--- src/rtl/regfile_master.sv ---
// ---------------------------------------------------------------------------
// regfile_master
//
// Bulk-command initiator for the 32x32 register file. One command is accepted
// at a time and walked one element per clock over the file's write port and
// read port 1:
//   FILL  : write an arithmetic pattern (fill_value, +fill_step ...) to dst
//   COPY  : copy src -> dst, ascending, through the combinational read port
//   CHECK : compare src against the pattern and count mismatches
//
// Build option:
//   RFM_CHECK_EN  defined   -> op=2 runs CHECK
//                 undefined -> op=2 is rejected like the reserved op=3
//
// Ports:
//   clk, rst          rising-edge clock, asynchronous active-high reset
//   start             command strobe, only looked at in IDLE
//   op[1:0]           0=FILL 1=COPY 2=CHECK 3=reserved
//   src_base[4:0]     first read address (COPY, CHECK)
//   dst_base[4:0]     first write address (FILL, COPY)
//   count[5:0]        element count, 0 = no-op, above 32 clips to 32
//   fill_value[31:0]  pattern start value (FILL, CHECK)
//   fill_step[31:0]   pattern increment (FILL, CHECK)
//   busy              high while elements are issued
//   done              one-cycle completion pulse
//   cmd_err           qualifies done: the command was illegal
//   err_count[5:0]    CHECK mismatch count, saturates at 32
//   rf_wrEnable/rf_wrReg/rf_wrData   register file write port
//   rf_rdReg1/rf_rdData1             register file read port 1
// ---------------------------------------------------------------------------
module regfile_master (
  input  logic        clk,
  input  logic        rst,
  input  logic        start,
  input  logic [1:0]  op,
  input  logic [4:0]  src_base,
  input  logic [4:0]  dst_base,
  input  logic [5:0]  count,
  input  logic [31:0] fill_value,
  input  logic [31:0] fill_step,
  output logic        busy,
  output logic        done,
  output logic        cmd_err,
  output logic [5:0]  err_count,
  output logic        rf_wrEnable,
  output logic [4:0]  rf_wrReg,
  output logic [31:0] rf_wrData,
  output logic [4:0]  rf_rdReg1,
  input  logic [31:0] rf_rdData1
);

  typedef enum logic [1:0] {
    S_IDLE = 2'd0,
    S_RUN  = 2'd1,
    S_DONE = 2'd2
  } state_t;

  localparam logic [1:0] OP_FILL  = 2'd0;
  localparam logic [1:0] OP_COPY  = 2'd1;
  localparam logic [1:0] OP_CHECK = 2'd2;

  localparam logic [5:0] MAX_COUNT = 6'd32;

  state_t      state_q, state_d;
  logic [1:0]  op_q, op_d;
  logic [4:0]  src_q, src_d;
  logic [4:0]  dst_q, dst_d;
  logic [5:0]  cnt_q, cnt_d;
  logic [31:0] step_q, step_d;
  logic [31:0] acc_q, acc_d;
  logic [4:0]  idx_q, idx_d;
  logic [5:0]  err_q, err_d;
  logic        illegal_q, illegal_d;

  logic        op_illegal;
  logic [5:0]  count_clipped;
  logic        last_elem;
  logic [4:0]  rd_addr;
  logic [4:0]  wr_addr;

  // Which incoming ops are refused depends on whether CHECK is built in.
  always_comb begin
`ifdef RFM_CHECK_EN
    op_illegal = (op == 2'd3);
`else
    op_illegal = (op == 2'd3) || (op == OP_CHECK);
`endif
  end

  assign count_clipped = (count > MAX_COUNT) ? MAX_COUNT : count;

  // cnt_q is 1..32 whenever RUN is active, so the subtraction cannot underflow.
  assign last_elem = ({1'b0, idx_q} == (cnt_q - 6'd1));

  // 5-bit sums give the mod-32 wrap for free.
  assign rd_addr = src_q + idx_q;
  assign wr_addr = dst_q + idx_q;

  always_ff @(posedge clk or posedge rst) begin
    if (rst) begin
      state_q   <= S_IDLE;
      op_q      <= 2'd0;
      src_q     <= 5'd0;
      dst_q     <= 5'd0;
      cnt_q     <= 6'd0;
      step_q    <= 32'd0;
      acc_q     <= 32'd0;
      idx_q     <= 5'd0;
      err_q     <= 6'd0;
      illegal_q <= 1'b0;
    end else begin
      state_q   <= state_d;
      op_q      <= op_d;
      src_q     <= src_d;
      dst_q     <= dst_d;
      cnt_q     <= cnt_d;
      step_q    <= step_d;
      acc_q     <= acc_d;
      idx_q     <= idx_d;
      err_q     <= err_d;
      illegal_q <= illegal_d;
    end
  end

  // Next-state logic. Command fields are captured once in IDLE so the caller
  // may change the inputs freely while the command runs.
  always_comb begin
    state_d   = state_q;
    op_d      = op_q;
    src_d     = src_q;
    dst_d     = dst_q;
    cnt_d     = cnt_q;
    step_d    = step_q;
    acc_d     = acc_q;
    idx_d     = idx_q;
    err_d     = err_q;
    illegal_d = illegal_q;

    case (state_q)
      S_IDLE: begin
        if (start) begin
          op_d      = op;
          src_d     = src_base;
          dst_d     = dst_base;
          cnt_d     = count_clipped;
          step_d    = fill_step;
          acc_d     = fill_value;
          idx_d     = 5'd0;
          illegal_d = op_illegal;
          if ((count == 6'd0) || op_illegal) begin
            // err_count from the previous command is deliberately kept.
            state_d = S_DONE;
          end else begin
            err_d   = 6'd0;
            state_d = S_RUN;
          end
        end
      end

      S_RUN: begin
        idx_d = idx_q + 5'd1;
        case (op_q)
          OP_FILL: acc_d = acc_q + step_q;
`ifdef RFM_CHECK_EN
          OP_CHECK: begin
            if ((rf_rdData1 != acc_q) && (err_q != MAX_COUNT)) begin
              err_d = err_q + 6'd1;
            end
            acc_d = acc_q + step_q;
          end
`endif
          default: ;
        endcase
        if (last_elem) begin
          state_d = S_DONE;
        end
      end

      S_DONE: begin
        state_d = S_IDLE;
      end

      default: begin
        state_d = S_IDLE;
      end
    endcase
  end

  // Register-file port drive. Everything is idle-low outside RUN so the write
  // enable falls as soon as reset forces the state back to IDLE.
  always_comb begin
    rf_wrEnable = 1'b0;
    rf_wrReg    = 5'd0;
    rf_wrData   = 32'd0;
    rf_rdReg1   = 5'd0;

    if (state_q == S_RUN) begin
      case (op_q)
        OP_FILL: begin
          rf_wrEnable = 1'b1;
          rf_wrReg    = wr_addr;
          rf_wrData   = acc_q;
        end
        OP_COPY: begin
          // Same-cycle pass-through; with overlapping ranges earlier writes
          // are read back by later elements, which is intended.
          rf_wrEnable = 1'b1;
          rf_wrReg    = wr_addr;
          rf_rdReg1   = rd_addr;
          rf_wrData   = rf_rdData1;
        end
`ifdef RFM_CHECK_EN
        OP_CHECK: begin
          rf_rdReg1 = rd_addr;
        end
`endif
        default: ;
      endcase
    end
  end

  assign busy      = (state_q == S_RUN);
  assign done      = (state_q == S_DONE);
  assign cmd_err   = (state_q == S_DONE) && illegal_q;
  assign err_count = err_q;

endmodule
--- config.mk ---
export PLATFORM = asap7
export DESIGN_NAME = regfile_master
export DESIGN_NICKNAME = d
export VERILOG_FILES = /design/src/rtl/regfile_master.sv
export SDC_FILE = /design/constraint.sdc
export NUM_CORES = 1
export LEC_CHECK = 0
export BUFFER_PORTS_ARGS = -buffer_cell BUFx4_ASAP7_75t_R
export CAP_MARGIN = 30
export CORE_ASPECT_RATIO = 1.4
export CORE_MARGIN = 1
export CORE_UTILIZATION = 48
export CORNER = WC
export CTS_BUF_LIST = BUFx16f_ASAP7_75t_R
export DETAILED_ROUTE_END_ITERATION = 8
export GPL_ROUTABILITY_DRIVEN = 0
export PLACE_DENSITY = 0.71
export REMOVE_ABC_BUFFERS = 1
export SYNTH_ARGS = -nofsm -noshare
export SYNTH_HDL_FRONTEND = slang
export SYNTH_SLANG_ARGS = --single-unit
export TNS_END_PERCENT = 50
--- constraint.sdc ---
# times in ps, capacitances in fF
create_clock -name clk -period 770 [get_ports clk]
set_clock_uncertainty 15 [all_clocks]
set_input_delay 38.5 -clock clk [delete_from_list [all_inputs] [get_ports clk]]
set_output_delay 38.5 -clock clk [all_outputs]
set_load 10 [all_outputs]
# [Word-level counts from Yosys, hierarchy flattened]
# Index checks and enable logic that the tools add are counted.
[totals] input_bits=117 out_inout_bits=52 regBits=90
[op_classes] n_reduce_logical=12 addsub=5 n_lt_le_gt_ge=1 n_eq_ne=9 n_mux=18
[op_table] cell="32-bit case mux with 2 select lines" n=2
[op_table] cell="32-bit two-way mux" n=3
[op_table] cell="32-bit adder" n=1
[op_table] cell="5-bit two-way mux" n=5
[op_table] cell="5-bit adder" n=2
[op_table] cell="5-bit case mux with 2 select lines" n=1
[op_table] cell="2-bit == test, second input constant" n=3
[op_table] cell="5-bit by 6-bit == test with 1-bit output" n=1
[op_table] cell="6-bit greater-than comparator, second input constant" n=1
[op_table] cell="6-bit logical NOT" n=1
[op_table] cell="2-bit two-way mux" n=3
[op_table] cell="6-bit two-way mux" n=1
[op_table] cell="2-bit AND reduction" n=3
[op_table] cell="6-bit by 1-bit subtractor with 6-bit output, second input constant" n=1
[op_table] cell="5-bit by 1-bit adder with 5-bit output, second input constant" n=1
[op_table] cell="2-bit by 1-bit == test with 1-bit output, second input constant" n=2
[op_table] cell="2-bit logical NOT" n=2
[op_table] cell="2-bit by 1-bit inequality test with 1-bit output, second input constant" n=2
[op_table] cell="2-bit case mux with 2 select lines" n=1
[op_table] cell="3-bit AND reduction" n=1
[op_table] cell="1-bit logical OR" n=2
[op_table] cell="1-bit two-way mux" n=2
[op_table] cell="2-bit inequality test, second input constant" n=1
[op_table] cell="2-bit nonzero test" n=1
[op_table] cell="2 further kinds" n=2

# [Depth between registers and ports, before layout]
# Gate-level depths: netlist of run 1.
[depth] depth_word=6 depth_mapped=10 ltp_nobuf=10

# [Least setup slack after synthesis of run 1]
# OpenSTA, ideal clock, no wires.
[synth_timing] path_kind="reg-to-reg" from="reg acc_q[0]" to="reg acc_q[22]" arrival_ps=560.5 path_stages_with_launch=11 synth_period_minus_slack_ps=615.3 path_slack_ps=154.7 setup_ps=39.8 path_buffers=0 cell_sequence="DFFASRHQNx1 > NOR2x1 > FAx1 > MAJx2 > OA211x2 > OR5x1 > OA211x2 > OAI21x1 > XNOR2x2 > AO31x2 > AOI22x1"
[synth_between] elab_chain_len=3
[synth_rtl] item="start: declaration" line="70" rtl="logic [31:0] acc_q, acc_d;"
[synth_rtl] item="start signal: assignment" line="107" rtl="acc_q <= 32'd0;"
[synth_rtl] item="start signal: assignment" line="118" rtl="acc_q <= acc_d;"
[synth_rtl] item="32-bit adder" line="163" rtl="OP_FILL: acc_d = acc_q + step_q;"
[synth_rtl] item="32-bit two-way mux" line="162" rtl="case (op_q)"
[synth_rtl] item="32-bit case mux with 2 select lines" line="139" rtl="case (state_q)"
# No other way between the ends. The select of a mux whose other input is x is not followed.
# A chain may end at the register's enable or synchronous reset.

# [Worst setup path after layout of run 1]
[layout_timing] from="reg state_q[1]" to="out rf_rdReg1[2]"
[layout_between] elab_chain_len=2
[layout_rtl] item="start: declaration" line="64" rtl="state_t state_q, state_d;"
[layout_rtl] item="start signal: assignment" line="112" rtl="state_q <= state_d;"
[layout_rtl] item="2-bit by 1-bit == test with 1-bit output" line="197" rtl="if (state_q == S_RUN) begin"
[layout_rtl] item="5-bit two-way mux" line="197"
[layout_rtl] item="end: declaration" line="48" rtl="output logic [4:0] rf_rdReg1,"
# No other way between the ends.

==> flow_summary.html, run 1 <==
<table>
<tr><th>Metric</th><th>Value</th></tr>
<tr><th colspan="2">Outcome</th></tr>
<tr><td>Outcome</td><td>finished clean</td></tr>
<tr><th colspan="2">STA</th></tr>
<tr><td>Final period demand of the worst path</td><td>685 ps</td></tr>
<tr><td>Unrepaired setup endpoints after global routing</td><td>false</td></tr>
<tr><td>Final clock period utilization by the worst path</td><td>0.890</td></tr>
<tr><td>Final worst-path setup slack</td><td>84.9 ps</td></tr>
<tr><td>Max-slew headroom at the worst pin</td><td>0.203</td></tr>
<tr><td>Count of endpoints failing hold in the final timing report</td><td>0</td></tr>
<tr><td>Final Setup Violations</td><td>0</td></tr>
<tr><td>Measured slew at the worst slew-check pin</td><td>255 ps</td></tr>
<tr><td>Final count of pins violating max slew</td><td>0</td></tr>
<tr><td>Max frequency</td><td>1.46 GHz</td></tr>
<tr><td>Hold Worst Slack</td><td>2.99 ps</td></tr>
<tr><th colspan="2">Synthesis</th></tr>
<tr><td>Share of the synthesized netlist area taken by xor and xnor gates</td><td>0.0849</td></tr>
<tr><td>Synthesized area divided by synthesized cell count</td><td>0.127 sq um</td></tr>
<tr><td>Distinct cell type count after synthesis</td><td>40</td></tr>
<tr><td>Commonest cells post-synth</td><td>DFFASRHQNx1_ASAP7_75t_R, NAND2x1_ASAP7_75t_R, OA21x2_ASAP7_75t_R</td></tr>
<tr><td>Synthesized netlist cell count</td><td>926</td></tr>
<tr><td>Top cells by area in the synthesized netlist</td><td>DFFASRHQNx1_ASAP7_75t_R, OA21x2_ASAP7_75t_R, NAND2x1_ASAP7_75t_R</td></tr>
<tr><td>Most frequently used cell type in the post-synthesis netlist</td><td>DFFASRHQNx1_ASAP7_75t_R</td></tr>
<tr><td>Proportion of synthesized chip area in sequential cells</td><td>0.287</td></tr>
<tr><td>Yosys reg bits</td><td>89</td></tr>
<tr><td>Cell area after synthesis</td><td>118 sq um</td></tr>
<tr><td>Primary FF master, synth</td><td>DFFASRHQNx1_ASAP7_75t_R</td></tr>
<tr><td>Cell accounting for the most synthesized area</td><td>DFFASRHQNx1_ASAP7_75t_R</td></tr>
<tr><td>Yosys synthesis warning count</td><td>1</td></tr>
<tr><td>Area share of and/or/nand/nor cells after synthesis</td><td>0.265</td></tr>
<tr><td>Largest family of logic cells by synthesized area</td><td>simple AND/OR/NAND/NOR gates</td></tr>
<tr><td>Post-synthesis compound-gate area fraction</td><td>0.250</td></tr>
<tr><td>Async set-reset flop share out of synthesis</td><td>1.00</td></tr>
<tr><td>Share of the synthesized area in the top cell type</td><td>0.287</td></tr>
<tr><td>Adder-cell share of the synthesized area</td><td>0.0461</td></tr>
<tr><th colspan="2">Setup path</th></tr>
<tr><td>Critical path start-end classification</td><td>reg2out</td></tr>
<tr><td>Biggest cell delay along the critical path</td><td>119 ps</td></tr>
<tr><td>WP data arrival</td><td>632 ps</td></tr>
<tr><td>Critical Path Slowest Stage Cell</td><td>DFFASRHQNx1_ASAP7_75t_R</td></tr>
<tr><td>Internal reg-to-reg setup slack</td><td>108 ps</td></tr>
<tr><td>Reg2Reg Capture Point</td><td>acc_q[22]$_DFFE_PP0P_</td></tr>
<tr><td>Maximum fanout along the worst path</td><td>42</td></tr>
<tr><td>FF-to-FF path depth</td><td>10</td></tr>
<tr><td>Required time of the worst setup path</td><td>717 ps</td></tr>
<tr><td>Nature of the critical path startpoint</td><td>flip-flop</td></tr>
<tr><td>Source of the worst register-to-register timing path</td><td>acc_q[0]$_DFFE_PP0P_</td></tr>
<tr><td>Cell-by-cell trace of the critical path</td><td>INVx1 -&gt; OR3x1 -&gt; INVx2 -&gt; BUFx2 -&gt; AND3x1 -&gt; BUFx4</td></tr>
<tr><td>Critical path endpoint category</td><td>output port</td></tr>
<tr><th colspan="2">Power and ir drop</th></tr>
<tr><td>Lkg Pwr</td><td>1610 nW</td></tr>
<tr><td>PwrDens</td><td>8800 mW/mm^2</td></tr>
<tr><td>Total Power Consumption</td><td>1.27 mW</td></tr>
<tr><td>Worst ir drop on vdd</td><td>2.60 mV</td></tr>
<tr><th colspan="2">Hold path</th></tr>
<tr><td>Class of the tightest hold or removal check</td><td>in2reg</td></tr>
<tr><td>Worst Hold Depth</td><td>2</td></tr>
<tr><td>Launch point of the worst hold path</td><td>fill_step[24]</td></tr>
<tr><td>Hold EP</td><td>step_q[24]$_DFFE_PP0P_</td></tr>
<tr><th colspan="2">Placement</th></tr>
<tr><td>Hpwl dp</td><td>2.14 mm</td></tr>
<tr><td>Setup slack at placement</td><td>115 ps</td></tr>
<tr><td>Port Buf Inserts</td><td>162</td></tr>
<tr><td>Post-Place Cell Area</td><td>138 sq um</td></tr>
<tr><td>Instance count after placement with tap cells included</td><td>1262</td></tr>
<tr><th colspan="2">Finish</th></tr>
<tr><td>Synthesis-to-finish area growth</td><td>22.7%</td></tr>
<tr><td>Fraction of final layout cells with drive strength greater than 1</td><td>0.474</td></tr>
<tr><td>Final standard cell area without fillers</td><td>144 sq um</td></tr>
<tr><td>Post-layout instance count excluding filler cells</td><td>1312</td></tr>
<tr><td>Nets</td><td>1294</td></tr>
<tr><td>Total inserted antenna cells</td><td>0</td></tr>
<tr><th colspan="2">Clock tree</th></tr>
<tr><td>Worst-Skew Late Latency</td><td>69 ps</td></tr>
<tr><td>Number of clock sinks</td><td>89</td></tr>
<tr><td>Post-CTS resize count</td><td>0</td></tr>
<tr><td>Number of buffers inserted during clock tree synthesis</td><td>9</td></tr>
<tr><td>Number of buffers on the longest clock path</td><td>2</td></tr>
<tr><td>Reg clk slew, reported paths</td><td>19 ps</td></tr>
<tr><td>Clock Tree Root</td><td>BUFx16f_ASAP7_75t_R</td></tr>
<tr><td>Buffers inserted during post-CTS setup optimization</td><td>0</td></tr>
<tr><td>Clock tree from TritonCTS</td><td>done</td></tr>
<tr><td>H-tree levels</td><td>3</td></tr>
<tr><th colspan="2">Global routing</th></tr>
<tr><td>First-pass GRT wire length</td><td>4.46 mm</td></tr>
<tr><td>Vias in the first global route</td><td>8853</td></tr>
<tr><td>Largest net degree at the start of global routing</td><td>79</td></tr>
<tr><td>Remaining global-route overflow</td><td>0</td></tr>
<tr><td>Overall global routing resource usage</td><td>0.111</td></tr>
<tr><th colspan="2">Floorplan</th></tr>
<tr><td>Total die area</td><td>313 sq um</td></tr>
<tr><td>Standard cell core area</td><td>242 sq um</td></tr>
<tr><td>I/O pin count</td><td>169</td></tr>
<tr><td>Number of rows in the core area</td><td>68</td></tr>
<tr><td>Initial Util</td><td>0.486</td></tr>
<tr><td>Floorplan die height</td><td>20.5 um</td></tr>
<tr><td>Horizontal extent of the die</td><td>15.2 um</td></tr>
<tr><th colspan="2">Detailed routing</th></tr>
<tr><td>Router iterations before antenna repair</td><td>3</td></tr>
<tr><td>Routed length on M4</td><td>204 um</td></tr>
<tr><td>Via count</td><td>9417</td></tr>
<tr><td>Via density</td><td>7.18</td></tr>
<tr><td>Iteration-0 DRC Markers</td><td>236</td></tr>
<tr><td>Average detailed-routed wire length per instance</td><td>2.19 um</td></tr>
<tr><td>Wire length after detailed routing</td><td>2.88 mm</td></tr>
<tr><td>Number of routed nets with antenna violations</td><td>0</td></tr>
<tr><td>Wire length on M2</td><td>970 um</td></tr>
<tr><td># DRC</td><td>0</td></tr>
<tr><td>Total M3 wirelength after detailed routing</td><td>1.57 mm</td></tr>
<tr><th colspan="2">Run</th></tr>
<tr><td>Max_cap viols</td><td>0</td></tr>
</table>
==> layer usage <==
layer,vias to the layer above,global-route usage
M4,130,0.0238
M5,2,0.0404
M3,506,0.249
M2,5196,0.222
M7,-,0.000710
M6,0,0
M1,3583,-
==> logic make-up (layout without fill, tap and decap cells) <==
kind of cell             after synthesis  after routing
flip-flops                            89             89
buffers and inverters                133            290
adder cells (fa/ha/maj)               38             38
other                                  2             95
XOR/XNOR                              62             62
AND/OR/NAND/NOR                      345            345
AO/OA/AOI/OAI                        257            257
==> area by class of cell <==
| class | instances | area, sq um |
|---|---|---|
| fill | 1398 | 97.5 |
| multi-input combinational | 702 | 76.0 |
| sequential | 89 | 33.7 |
| timing repair buffer | 209 | 20.1 |
| tie | 95 | 4.16 |
| tap | 136 | 3.97 |
| inverter | 65 | 2.96 |
| clock buffer | 9 | 2.89 |
| clock inverter | 7 | 0.569 |
==> report_power, final <==
group | internal, mW | leakage [nW] | total [mW] | switching, mW
sequential | 0.190 | 228 | 0.288 | 0.0976
combinational | 0.442 | 1310 | 0.869 | 0.425
clock | 0.0660 | 72.5 | 0.114 | 0.0475
total | 0.699 | 1610 | 1.27 | 0.571
==> sequential cells by signal, indices dropped and copies added, names as in the netlist <==
signal / count
acc_q: 32
cnt_q: 6
dst_q: 5
idx_q: 5
op_q: 2
src_q: 5
state_q: 2
step_q: 32
==> cells in the final DEF (no fill, tap or decap), types with 3 or more instances in the layout <==
master                   synthesis  routed
AND2x2_ASAP7_75t_R              73      73
AND3x1_ASAP7_75t_R              28      28
AND4x1_ASAP7_75t_R              20      20
AND5x1_ASAP7_75t_R               3       3
AO21x1_ASAP7_75t_R              53      52
AO221x1_ASAP7_75t_R              3       3
AO22x1_ASAP7_75t_R               3       3
AO32x1_ASAP7_75t_R              12      12
AOI21x1_ASAP7_75t_R              8       8
AOI22x1_ASAP7_75t_R             22      22
BUFx16f_ASAP7_75t_R              0       9
BUFx2_ASAP7_75t_R               67      45
BUFx4_ASAP7_75t_R                0     162
DFFASRHQNx1_ASAP7_75t_R         89      89
FAx1_ASAP7_75t_R                 6       6
INVx1_ASAP7_75t_R               65      62
INVx3_ASAP7_75t_R                0       4
MAJx2_ASAP7_75t_R               32      32
NAND2x1_ASAP7_75t_R             81      81
NOR2x1_ASAP7_75t_R              19      19
OA211x2_ASAP7_75t_R             16      16
OA21x2_ASAP7_75t_R              79      79
OA22x2_ASAP7_75t_R               7       7
OA31x2_ASAP7_75t_R               4       4
OAI21x1_ASAP7_75t_R             37      37
OAI22x1_ASAP7_75t_R              5       5
OR2x2_ASAP7_75t_R               52      52
OR3x1_ASAP7_75t_R               44      44
OR4x1_ASAP7_75t_R               18      18
OR5x1_ASAP7_75t_R                4       4
TIEHIx1_ASAP7_75t_R              1      89
TIELOx1_ASAP7_75t_R              1       6
XNOR2x1_ASAP7_75t_R              3       3
XNOR2x2_ASAP7_75t_R             33      33
XOR2x2_ASAP7_75t_R              26      26
==> stage by stage <==
step                      TNS (ps)   util
after floorplan              -6810      -
after global placement           0  0.572
after detailed placement         0  0.572
after CTS                        0  0.595
after global routing             0  0.597
final                            0  0.597
==> how the worst max path moves through the flow <==
stage	from	endpoint	slack (ps)	cells past startpoint
after floorplan	state_q[0]$_DFFE_PP0P_	acc_q[29]$_DFFE_PP0P_	-251	6
after global placement	acc_q[0]$_DFFE_PP0P_	acc_q[22]$_DFFE_PP0P_	120	10
after detailed placement	acc_q[0]$_DFFE_PP0P_	acc_q[22]$_DFFE_PP0P_	115	10
after CTS	state_q[1]$_DFFE_PP0P_	rf_rdReg1[4]	83	6
after global routing	state_q[1]$_DFFE_PP0P_	rf_rdReg1[2]	59	6
final	state_q[1]$_DFFE_PP0P_	rf_rdReg1[2]	85	6
==> what timing repair did <==
item | in CTS | in global routing
endpoints found under the setup margin | 0 | 0
endpoints found under the hold margin | 27 | 7
hold buffers | 27 | 7
==> critical path, delay by kind of cell (launching register included) <==
family,cells,cell delay (ps)
and+or+nand+nor,2,160
buffers and inverters,4,275
DFF,1,119
(Power assumes the default switching activity.)
==> inputs of run 2 (changes only) <==
- RECOVER_POWER: unset -> 50
==> flow_summary.html, run 2 (synthesized netlist as in run 1, its figures left out) <==
<table>
<tr><th>Metric</th><th>Value</th></tr>
<tr><th colspan="2">Detailed routing</th></tr>
<tr><td>Average detailed-routed wire length per instance</td><td>2.19 um (unchanged)</td></tr>
<tr><td>Via count</td><td>9406 (-0.12%)</td></tr>
<tr><td>Number of routed nets with antenna violations</td><td>0 (unchanged)</td></tr>
<tr><td>Wire length after detailed routing</td><td>2.88 mm (unchanged)</td></tr>
<tr><td>Iteration-0 DRC Markers</td><td>239 (+1.3%)</td></tr>
<tr><td>Via density</td><td>7.17 (-0.12%)</td></tr>
<tr><td>Router iterations before antenna repair</td><td>3 (unchanged)</td></tr>
<tr><td># DRC</td><td>0 (unchanged)</td></tr>
<tr><th colspan="2">STA</th></tr>
<tr><td>Total negative slack</td><td>0 ps (unchanged)</td></tr>
<tr><td>Count of endpoints failing hold in the final timing report</td><td>0 (unchanged)</td></tr>
<tr><td>Final worst-path setup slack</td><td>84.8 ps (-0.137 ps)</td></tr>
<tr><td>Max-slew headroom at the worst pin</td><td>-1.88 (-2.08)</td></tr>
<tr><td>Hold Worst Slack</td><td>3.13 ps (+0.138 ps)</td></tr>
<tr><td>Unrepaired setup endpoints after global routing</td><td>false</td></tr>
<tr><td>Final period demand of the worst path</td><td>685 ps (+0.137 ps)</td></tr>
<tr><td>Max frequency</td><td>1.46 GHz (about the same)</td></tr>
<tr><td>Final count of pins violating max slew</td><td>146 (+146)</td></tr>
<tr><td>Final clock period utilization by the worst path</td><td>0.890 (about the same)</td></tr>
<tr><td>Final Setup Violations</td><td>0 (unchanged)</td></tr>
<tr><td>Measured slew at the worst slew-check pin</td><td>920 ps (+665 ps)</td></tr>
<tr><th colspan="2">Placement</th></tr>
<tr><td>Instance count after placement with tap cells included</td><td>1262 (unchanged)</td></tr>
<tr><td>Setup slack at placement</td><td>115 ps (unchanged)</td></tr>
<tr><td>Post-Place Cell Area</td><td>138 sq um (unchanged)</td></tr>
<tr><td>Hpwl dp</td><td>2.14 mm (unchanged)</td></tr>
<tr><td>Port Buf Inserts</td><td>162 (unchanged)</td></tr>
<tr><th colspan="2">Finish</th></tr>
<tr><td>Post-layout instance count excluding filler cells</td><td>1312 (unchanged)</td></tr>
<tr><td>Nets</td><td>1294 (unchanged)</td></tr>
<tr><td>Leading cell types in the layout, fill and taps excluded</td><td>BUFx4_ASAP7_75t_R, DFFASRHQNx1_ASAP7_75t_R, TIEHIx1_ASAP7_75t_R</td></tr>
<tr><td># fillers</td><td>1403 (+0.36%)</td></tr>
<tr><td>Top Registers</td><td>acc_q: 32 flops, step_q: 32 flops, cnt_q: 6 flops</td></tr>
<tr><td>Total inserted antenna cells</td><td>0 (unchanged)</td></tr>
<tr><td>Final standard cell area without fillers</td><td>144 sq um (-0.10%)</td></tr>
<tr><td>Synthesis-to-finish area growth</td><td>22.6%</td></tr>
<tr><td>Commonest non-fill, non-tap cell in the layout</td><td>BUFx4_ASAP7_75t_R</td></tr>
<tr><td>Fraction of final layout cells with drive strength greater than 1</td><td>0.473 (-0.000850)</td></tr>
<tr><th colspan="2">Clock tree</th></tr>
<tr><td>Clock Tree Root</td><td>BUFx16f_ASAP7_75t_R</td></tr>
<tr><td>Number of buffers on the longest clock path</td><td>2 (unchanged)</td></tr>
<tr><td>Number of clock sinks</td><td>89 (unchanged)</td></tr>
<tr><td>Worst-Skew Late Latency</td><td>68 ps (about the same)</td></tr>
<tr><td>Number of buffers inserted during clock tree synthesis</td><td>9 (unchanged)</td></tr>
<tr><td>Buffers inserted during post-CTS setup optimization</td><td>0 (unchanged)</td></tr>
<tr><td>Number of hold-repair buffers added at the cts stage</td><td>27 (unchanged)</td></tr>
<tr><td>Reg clk slew, reported paths</td><td>19 ps (about the same)</td></tr>
<tr><td>Clock tree from TritonCTS</td><td>done</td></tr>
<tr><td>H-tree levels</td><td>3 (unchanged)</td></tr>
<tr><td>Post-CTS resize count</td><td>0 (unchanged)</td></tr>
<tr><th colspan="2">Global routing</th></tr>
<tr><td>Global Route M2 Usage</td><td>0.222 (unchanged)</td></tr>
<tr><td>Largest net degree at the start of global routing</td><td>79 (unchanged)</td></tr>
<tr><td>GR Util M3</td><td>0.249 (unchanged)</td></tr>
<tr><td>Busiest metal layer after global routing</td><td>M3</td></tr>
<tr><td>First-pass GRT wire length</td><td>4.46 mm (unchanged)</td></tr>
<tr><td>Remaining global-route overflow</td><td>0 (unchanged)</td></tr>
<tr><td>Vias in the first global route</td><td>8853 (unchanged)</td></tr>
<tr><td>Overall global routing resource usage</td><td>0.111 (unchanged)</td></tr>
<tr><td>M4 usage in global routing</td><td>0.0238 (unchanged)</td></tr>
<tr><th colspan="2">Run</th></tr>
<tr><td>Max_cap viols</td><td>1 (+1)</td></tr>
<tr><th colspan="2">Floorplan</th></tr>
<tr><td>I/O pin count</td><td>169 (unchanged)</td></tr>
<tr><td>Initial Util</td><td>0.486 (unchanged)</td></tr>
<tr><td>Number of rows in the core area</td><td>68 (unchanged)</td></tr>
<tr><td>Floorplan die height</td><td>20.5 um (unchanged)</td></tr>
<tr><td>Total die area</td><td>313 sq um (unchanged)</td></tr>
<tr><td>Horizontal extent of the die</td><td>15.2 um (unchanged)</td></tr>
<tr><td>Standard cell core area</td><td>242 sq um (unchanged)</td></tr>
<tr><th colspan="2">Setup path</th></tr>
<tr><td>Cell-by-cell trace of the critical path</td><td>INVx1 -&gt; OR3x1 -&gt; INVx2 -&gt; BUFx2 -&gt; AND3x1 -&gt; BUFx4</td></tr>
<tr><td>Worst path buffer plus inverter count</td><td>4 (unchanged)</td></tr>
<tr><td>Required time of the worst setup path</td><td>717 ps (about the same)</td></tr>
<tr><td>Crit path max-delay family</td><td>buffers and inverters</td></tr>
<tr><td>Nature of the critical path startpoint</td><td>flip-flop</td></tr>
<tr><td>WP data arrival</td><td>632 ps (about the same)</td></tr>
<tr><td>Critical path endpoint category</td><td>output port</td></tr>
<tr><td>Biggest cell delay along the critical path</td><td>119 ps (about the same)</td></tr>
<tr><td>Critical Path Slowest Stage Cell</td><td>DFFASRHQNx1_ASAP7_75t_R</td></tr>
<tr><td>Critical path start-end classification</td><td>reg2out</td></tr>
<tr><td>Maximum fanout along the worst path</td><td>42 (unchanged)</td></tr>
<tr><th colspan="2">Power and ir drop</th></tr>
<tr><td>Worst ir drop on vdd</td><td>2.60 mV (+0.11%)</td></tr>
<tr><td>Part of the power in the clock network</td><td>0.089 (about the same)</td></tr>
<tr><td>Fraction of power spent switching nets</td><td>0.448 (-0.000631)</td></tr>
<tr><td>Portion of total power attributed to combinational logic</td><td>0.684 (about the same)</td></tr>
<tr><td>Net switching component of the power</td><td>0.570 mW (about the same)</td></tr>
<tr><td>Sequential share of power</td><td>0.227 (about the same)</td></tr>
<tr><td>PwrDens</td><td>8820 mW/mm^2 (+0.22%)</td></tr>
<tr><td>Internal power</td><td>0.700 mW (+0.24%)</td></tr>
<tr><td>Lkg Pwr</td><td>1600 nW (-0.31%)</td></tr>
<tr><th colspan="2">Outcome</th></tr>
<tr><td>Violations in the final reports</td><td>max-capacitance violations, max-slew violations</td></tr>
<tr><td>Outcome</td><td>finished, violations left</td></tr>
<tr><th colspan="2">Hold path</th></tr>
<tr><td>Class of the tightest hold or removal check</td><td>in2reg</td></tr>
</table>
[run 2: layer usage]
metal,vias to the layer above,routed length (um)
M1,3583,-
M2,5192,971
M3,499,1570
M4,130,202
M5,2,128
M6,0,0
M7,-,0
[run 2: final timing paths]
kind / end / cells after the start / from / slack [ps]
setup / recovery: rf_rdReg1[2] / 6 / state_q[1]$_DFFE_PP0P_ / 85
min in group asynchronous: dst_q[0]$_DFFE_PP0P_ / 2 / rst / 232
max in group asynchronous: acc_q[11]$_DFFE_PP0P_ / 3 / rst / 146
hold / removal: step_q[24]$_DFFE_PP0P_ / 2 / fill_step[24] / 3
hold reg to reg: acc_q[1]$_DFFE_PP0P_ / 1 / acc_q[1]$_DFFE_PP0P_ / 79
setup reg to reg: acc_q[28]$_DFFE_PP0P_ / 6 / state_q[1]$_DFFE_PP0P_ / 94
[run 2: cell type report]
type / instances / area [sq um] / area share
multi-input cells: 702 / 76.0 / 0.527
flip-flops and latches: 89 / 33.7 / 0.234
well taps: 136 / 3.97 / 0.0275
tie cells: 95 / 4.16 / 0.0288
repair buffers: 209 / 20.0 / 0.138
clock buffers: 9 / 2.89 / 0.0200
clock inverters: 7 / 0.569 / 0.00394
inverters: 65 / 2.92 / 0.0202
[run 2: power groups by stage]
| stage | registers, mW | clock network, mW | logic (mW) |
|---|---|---|---|
| floorplan | 0.277 | 0 | 0.755 |
| global placement | 0.290 | 0 | 0.858 |
| detailed placement | 0.290 | 0 | 0.863 |
| CTS | 0.288 | 0.114 | 0.868 |
| global route | 0.295 | 0.118 | 0.906 |
| finish | 0.289 | 0.114 | 0.870 |
[run 2: worst register-to-register path, stage by stage (launching register included)]
cell and delay (ps):
DFFASRHQNx1_ASAP7_75t_R 124, AND2x2_ASAP7_75t_R 77, NAND2x1_ASAP7_75t_R 33, BUFx2_ASAP7_75t_R 229
OR3x1_ASAP7_75t_R 84, OA21x2_ASAP7_75t_R 34, AND4x1_ASAP7_75t_R 44
[run 2: per-stage QoR]
stage / total power, mW / util
2_1_floorplan: 1.03 / -
3_3_place_gp: 1.15 / 0.572
3_5_place_dp: 1.15 / 0.572
4_1_cts: 1.27 / 0.595
5_1_grt: 1.32 / 0.596
6_report: 1.27 / 0.596
==> inputs of run 3 (changes only) <==
- CORE_ASPECT_RATIO: 1.4 -> 0.6
==> flow_summary.html, run 3 (synthesized netlist as in run 1, its figures left out) <==
<table>
<tr><th>Metric</th><th>Value</th></tr>
<tr><th colspan="2">Outcome</th></tr>
<tr><td>Outcome</td><td>finished, violations left</td></tr>
<tr><td>Violations in the final reports</td><td>max-capacitance violations, max-slew violations</td></tr>
<tr><th colspan="2">Setup path</th></tr>
<tr><td>Critical path start-end classification</td><td>reg2out</td></tr>
<tr><td>WP data arrival</td><td>608 ps (-23 ps)</td></tr>
<tr><td>Internal reg-to-reg setup slack</td><td>118 ps (+24 ps)</td></tr>
<tr><td>FF-to-FF path depth</td><td>10 (+4)</td></tr>
<tr><td>Required time of the worst setup path</td><td>717 ps (about the same)</td></tr>
<tr><td>Source of the worst register-to-register timing path</td><td>acc_q[0]$_DFFE_PP0P_</td></tr>
<tr><td>Critical path endpoint category</td><td>output port</td></tr>
<tr><td>Maximum fanout along the worst path</td><td>42 (unchanged)</td></tr>
<tr><td>Reg2Reg Capture Point</td><td>acc_q[26]$_DFFE_PP0P_</td></tr>
<tr><td>Nature of the critical path startpoint</td><td>flip-flop</td></tr>
<tr><th colspan="2">Clock tree</th></tr>
<tr><td>Reg clk slew, reported paths</td><td>18 ps (about the same)</td></tr>
<tr><td>Buffers inserted during post-CTS setup optimization</td><td>0 (unchanged)</td></tr>
<tr><td>Number of buffers inserted during clock tree synthesis</td><td>9 (unchanged)</td></tr>
<tr><td>Worst-Skew Late Latency</td><td>70 ps (+2 ps)</td></tr>
<tr><td>Clock Tree Root</td><td>BUFx16f_ASAP7_75t_R</td></tr>
<tr><td>Clock tree from TritonCTS</td><td>done</td></tr>
<tr><td>Number of hold-repair buffers added at the cts stage</td><td>38 (+41%)</td></tr>
<tr><td>H-tree levels</td><td>3 (unchanged)</td></tr>
<tr><td>Number of clock sinks</td><td>89 (unchanged)</td></tr>
<tr><td>Number of buffers on the longest clock path</td><td>2 (unchanged)</td></tr>
<tr><td>Post-CTS resize count</td><td>0 (unchanged)</td></tr>
<tr><th colspan="2">STA</th></tr>
<tr><td>Measured slew at the worst slew-check pin</td><td>804 ps (-117 ps)</td></tr>
<tr><td>Final count of pins violating max slew</td><td>59 (-60%)</td></tr>
<tr><td>Final worst-path setup slack</td><td>108 ps (+23.3 ps)</td></tr>
<tr><td>Count of endpoints failing hold in the final timing report</td><td>0 (unchanged)</td></tr>
<tr><td>Final Setup Violations</td><td>0 (unchanged)</td></tr>
<tr><td>Max frequency</td><td>1.51 GHz (+3.5%)</td></tr>
<tr><td>Unrepaired setup endpoints after global routing</td><td>false</td></tr>
<tr><td>Final clock period utilization by the worst path</td><td>0.860 (-0.0303)</td></tr>
<tr><td>Total negative slack</td><td>0 ps (unchanged)</td></tr>
<tr><td>Final period demand of the worst path</td><td>662 ps (-23.3 ps)</td></tr>
<tr><td>Max-slew headroom at the worst pin</td><td>-1.51 (+0.364)</td></tr>
<tr><th colspan="2">Finish</th></tr>
<tr><td>Combined area of the multi-input logic cells</td><td>76.0 sq um (unchanged)</td></tr>
<tr><td>Fraction of final layout cells with drive strength greater than 1</td><td>0.476 (+0.00356)</td></tr>
<tr><td>Nets</td><td>1303 (+0.70%)</td></tr>
<tr><td>Core Util, Final</td><td>0.600 (+0.00361)</td></tr>
<tr><td>Commonest non-fill, non-tap cell in the layout</td><td>BUFx4_ASAP7_75t_R</td></tr>
<tr><td>Final standard cell area without fillers</td><td>144 sq um (-0.48%)</td></tr>
<tr><td>Sequential cell area in the final layout</td><td>33.7 sq um (unchanged)</td></tr>
<tr><td>Top Registers</td><td>acc_q: 32 flops, step_q: 32 flops, cnt_q: 6 flops</td></tr>
<tr><td>Synthesis-to-finish area growth</td><td>22.0%</td></tr>
<tr><td>Leading cell types in the layout, fill and taps excluded</td><td>BUFx4_ASAP7_75t_R, DFFASRHQNx1_ASAP7_75t_R, TIEHIx1_ASAP7_75t_R</td></tr>
<tr><td>Total inserted antenna cells</td><td>0 (unchanged)</td></tr>
<tr><td># fillers</td><td>1337 (-4.7%)</td></tr>
<tr><th colspan="2">Global routing</th></tr>
<tr><td>Vias in the first global route</td><td>8439 (-4.7%)</td></tr>
<tr><td>Remaining global-route overflow</td><td>0 (unchanged)</td></tr>
<tr><td>Largest net degree at the start of global routing</td><td>79 (unchanged)</td></tr>
<tr><td>Overall global routing resource usage</td><td>0.114 (+0.00305)</td></tr>
<tr><td>First-pass GRT wire length</td><td>4.50 mm (+0.88%)</td></tr>
<tr><th colspan="2">Detailed routing</th></tr>
<tr><td>Average detailed-routed wire length per instance</td><td>2.32 um (+5.7%)</td></tr>
<tr><td>Number of routed nets with antenna violations</td><td>0 (unchanged)</td></tr>
<tr><td>Via density</td><td>7.68 (+7.1%)</td></tr>
<tr><td>Iteration-0 DRC Markers</td><td>209 (-13%)</td></tr>
<tr><td>Wire length after detailed routing</td><td>2.95 mm (+2.5%)</td></tr>
<tr><td>Via count</td><td>9768 (+3.8%)</td></tr>
<tr><td>Router iterations before antenna repair</td><td>4 (+1)</td></tr>
<tr><td># DRC</td><td>0 (unchanged)</td></tr>
<tr><th colspan="2">Floorplan</th></tr>
<tr><td>Initial Util</td><td>0.492 (+0.00533)</td></tr>
<tr><td>Standard cell core area</td><td>239 sq um (-1.1%)</td></tr>
<tr><td>I/O pin count</td><td>169 (unchanged)</td></tr>
<tr><td>Total die area</td><td>314 sq um (+0.38%)</td></tr>
<tr><td>Floorplan die height</td><td>14.1 um (-31%)</td></tr>
<tr><td>Number of rows in the core area</td><td>44 (-35%)</td></tr>
<tr><td>Horizontal extent of the die</td><td>22.2 um (+46%)</td></tr>
<tr><th colspan="2">Placement</th></tr>
<tr><td>Setup slack at placement</td><td>125 ps (+9.94 ps)</td></tr>
<tr><td>Port Buf Inserts</td><td>162 (unchanged)</td></tr>
<tr><td>Hpwl dp</td><td>2.19 mm (+2.2%)</td></tr>
<tr><td>Post-Place Cell Area</td><td>137 sq um (-0.94%)</td></tr>
<tr><th colspan="2">Hold path</th></tr>
<tr><td>Launch point of the worst hold path</td><td>fill_step[28]</td></tr>
<tr><td>Class of the tightest hold or removal check</td><td>in2reg</td></tr>
<tr><td>Worst Hold Depth</td><td>2 (unchanged)</td></tr>
<tr><td>Hold EP</td><td>step_q[28]$_DFFE_PP0P_</td></tr>
<tr><th colspan="2">Power and ir drop</th></tr>
<tr><td>Total Power Consumption</td><td>1.28 mW (+0.35%)</td></tr>
<tr><td>Lkg Pwr</td><td>1610 nW (+0.70%)</td></tr>
<tr><td>PwrDens</td><td>8900 mW/mm^2 (+0.84%)</td></tr>
<tr><td>Worst ir drop on vdd</td><td>3.55 mV (+37%)</td></tr>
<tr><th colspan="2">Run</th></tr>
<tr><td>Max_cap viols</td><td>1 (unchanged)</td></tr>
</table>
-- run 3: changes by cell type in the layout (fill, tap and decap cells not counted), sizes merged --
| cell | change |
|---|---|
| BUF | +9 |
| INV | -1 |
-- run 3: worst max path at each step --
stage | endpoint | cells after the start | slack [ps] | startpoint
6_report | rf_rdReg1[2] | 6 | 108 | state_q[1]$_DFFE_PP0P_
3_3_place_gp | acc_q[22]$_DFFE_PP0P_ | 10 | 134 | acc_q[0]$_DFFE_PP0P_
2_1_floorplan | acc_q[29]$_DFFE_PP0P_ | 6 | -251 | state_q[0]$_DFFE_PP0P_
5_1_grt | rf_rdReg1[2] | 6 | 84 | state_q[1]$_DFFE_PP0P_
4_1_cts | rf_rdReg1[2] | 6 | 103 | state_q[1]$_DFFE_PP0P_
3_5_place_dp | acc_q[22]$_DFFE_PP0P_ | 10 | 125 | acc_q[0]$_DFFE_PP0P_
-- run 3: power by group --
part	switching (mW)	total, mW	internal [mW]
sequential	0.0995	0.290	0.191
combinational	0.428	0.872	0.443
clock	0.0478	0.114	0.0661
total	0.575	1.28	0.700
-- run 3: worst max-delay path, cell delays in order, from the launching register on --
cell,delay (ps)
DFFASRHQNx1_ASAP7_75t_R,132
INVx1_ASAP7_75t_R,36
OR3x1_ASAP7_75t_R,91
INVx2_ASAP7_75t_R,25
BUFx2_ASAP7_75t_R,118
AND3x1_ASAP7_75t_R,70
BUFx4_ASAP7_75t_R,56
-- run 3: through the flow --
step	std cells	hold WS (ps)
final	1272	2.46
after CTS	1268	0.169
after global routing	1272	0.168
after global placement	1215	72.6
after detailed placement	1215	73.3
after floorplan	951	31.3
-- run 3: metal layers --
| layer | track usage | vias to the layer above | share of wire | wire, um |
|---|---|---|---|---|
| M1 | - | 3600 | - | - |
| M2 | 0.309 | 5280 | 0.43 | 1270 |
| M3 | 0.184 | 776 | 0.40 | 1180 |
| M4 | 0.0480 | 112 | 0.14 | 426 |
| M5 | 0.0222 | 0 | 0.027 | 79 |
| M6 | 0 | 0 | 0 | 0 |
| M7 | 0 | - | 0 | 0 |
-- run 3: area by class of cell --
cell class / count / share of cell area
repair buffers: 218 / 0.144
well taps: 88 / 0.0179
multi-input cells: 702 / 0.530
flip-flops and latches: 89 / 0.235
tie cells: 95 / 0.0290
clock inverters: 6 / 0.00386
inverters: 65 / 0.0203
clock buffers: 9 / 0.0201
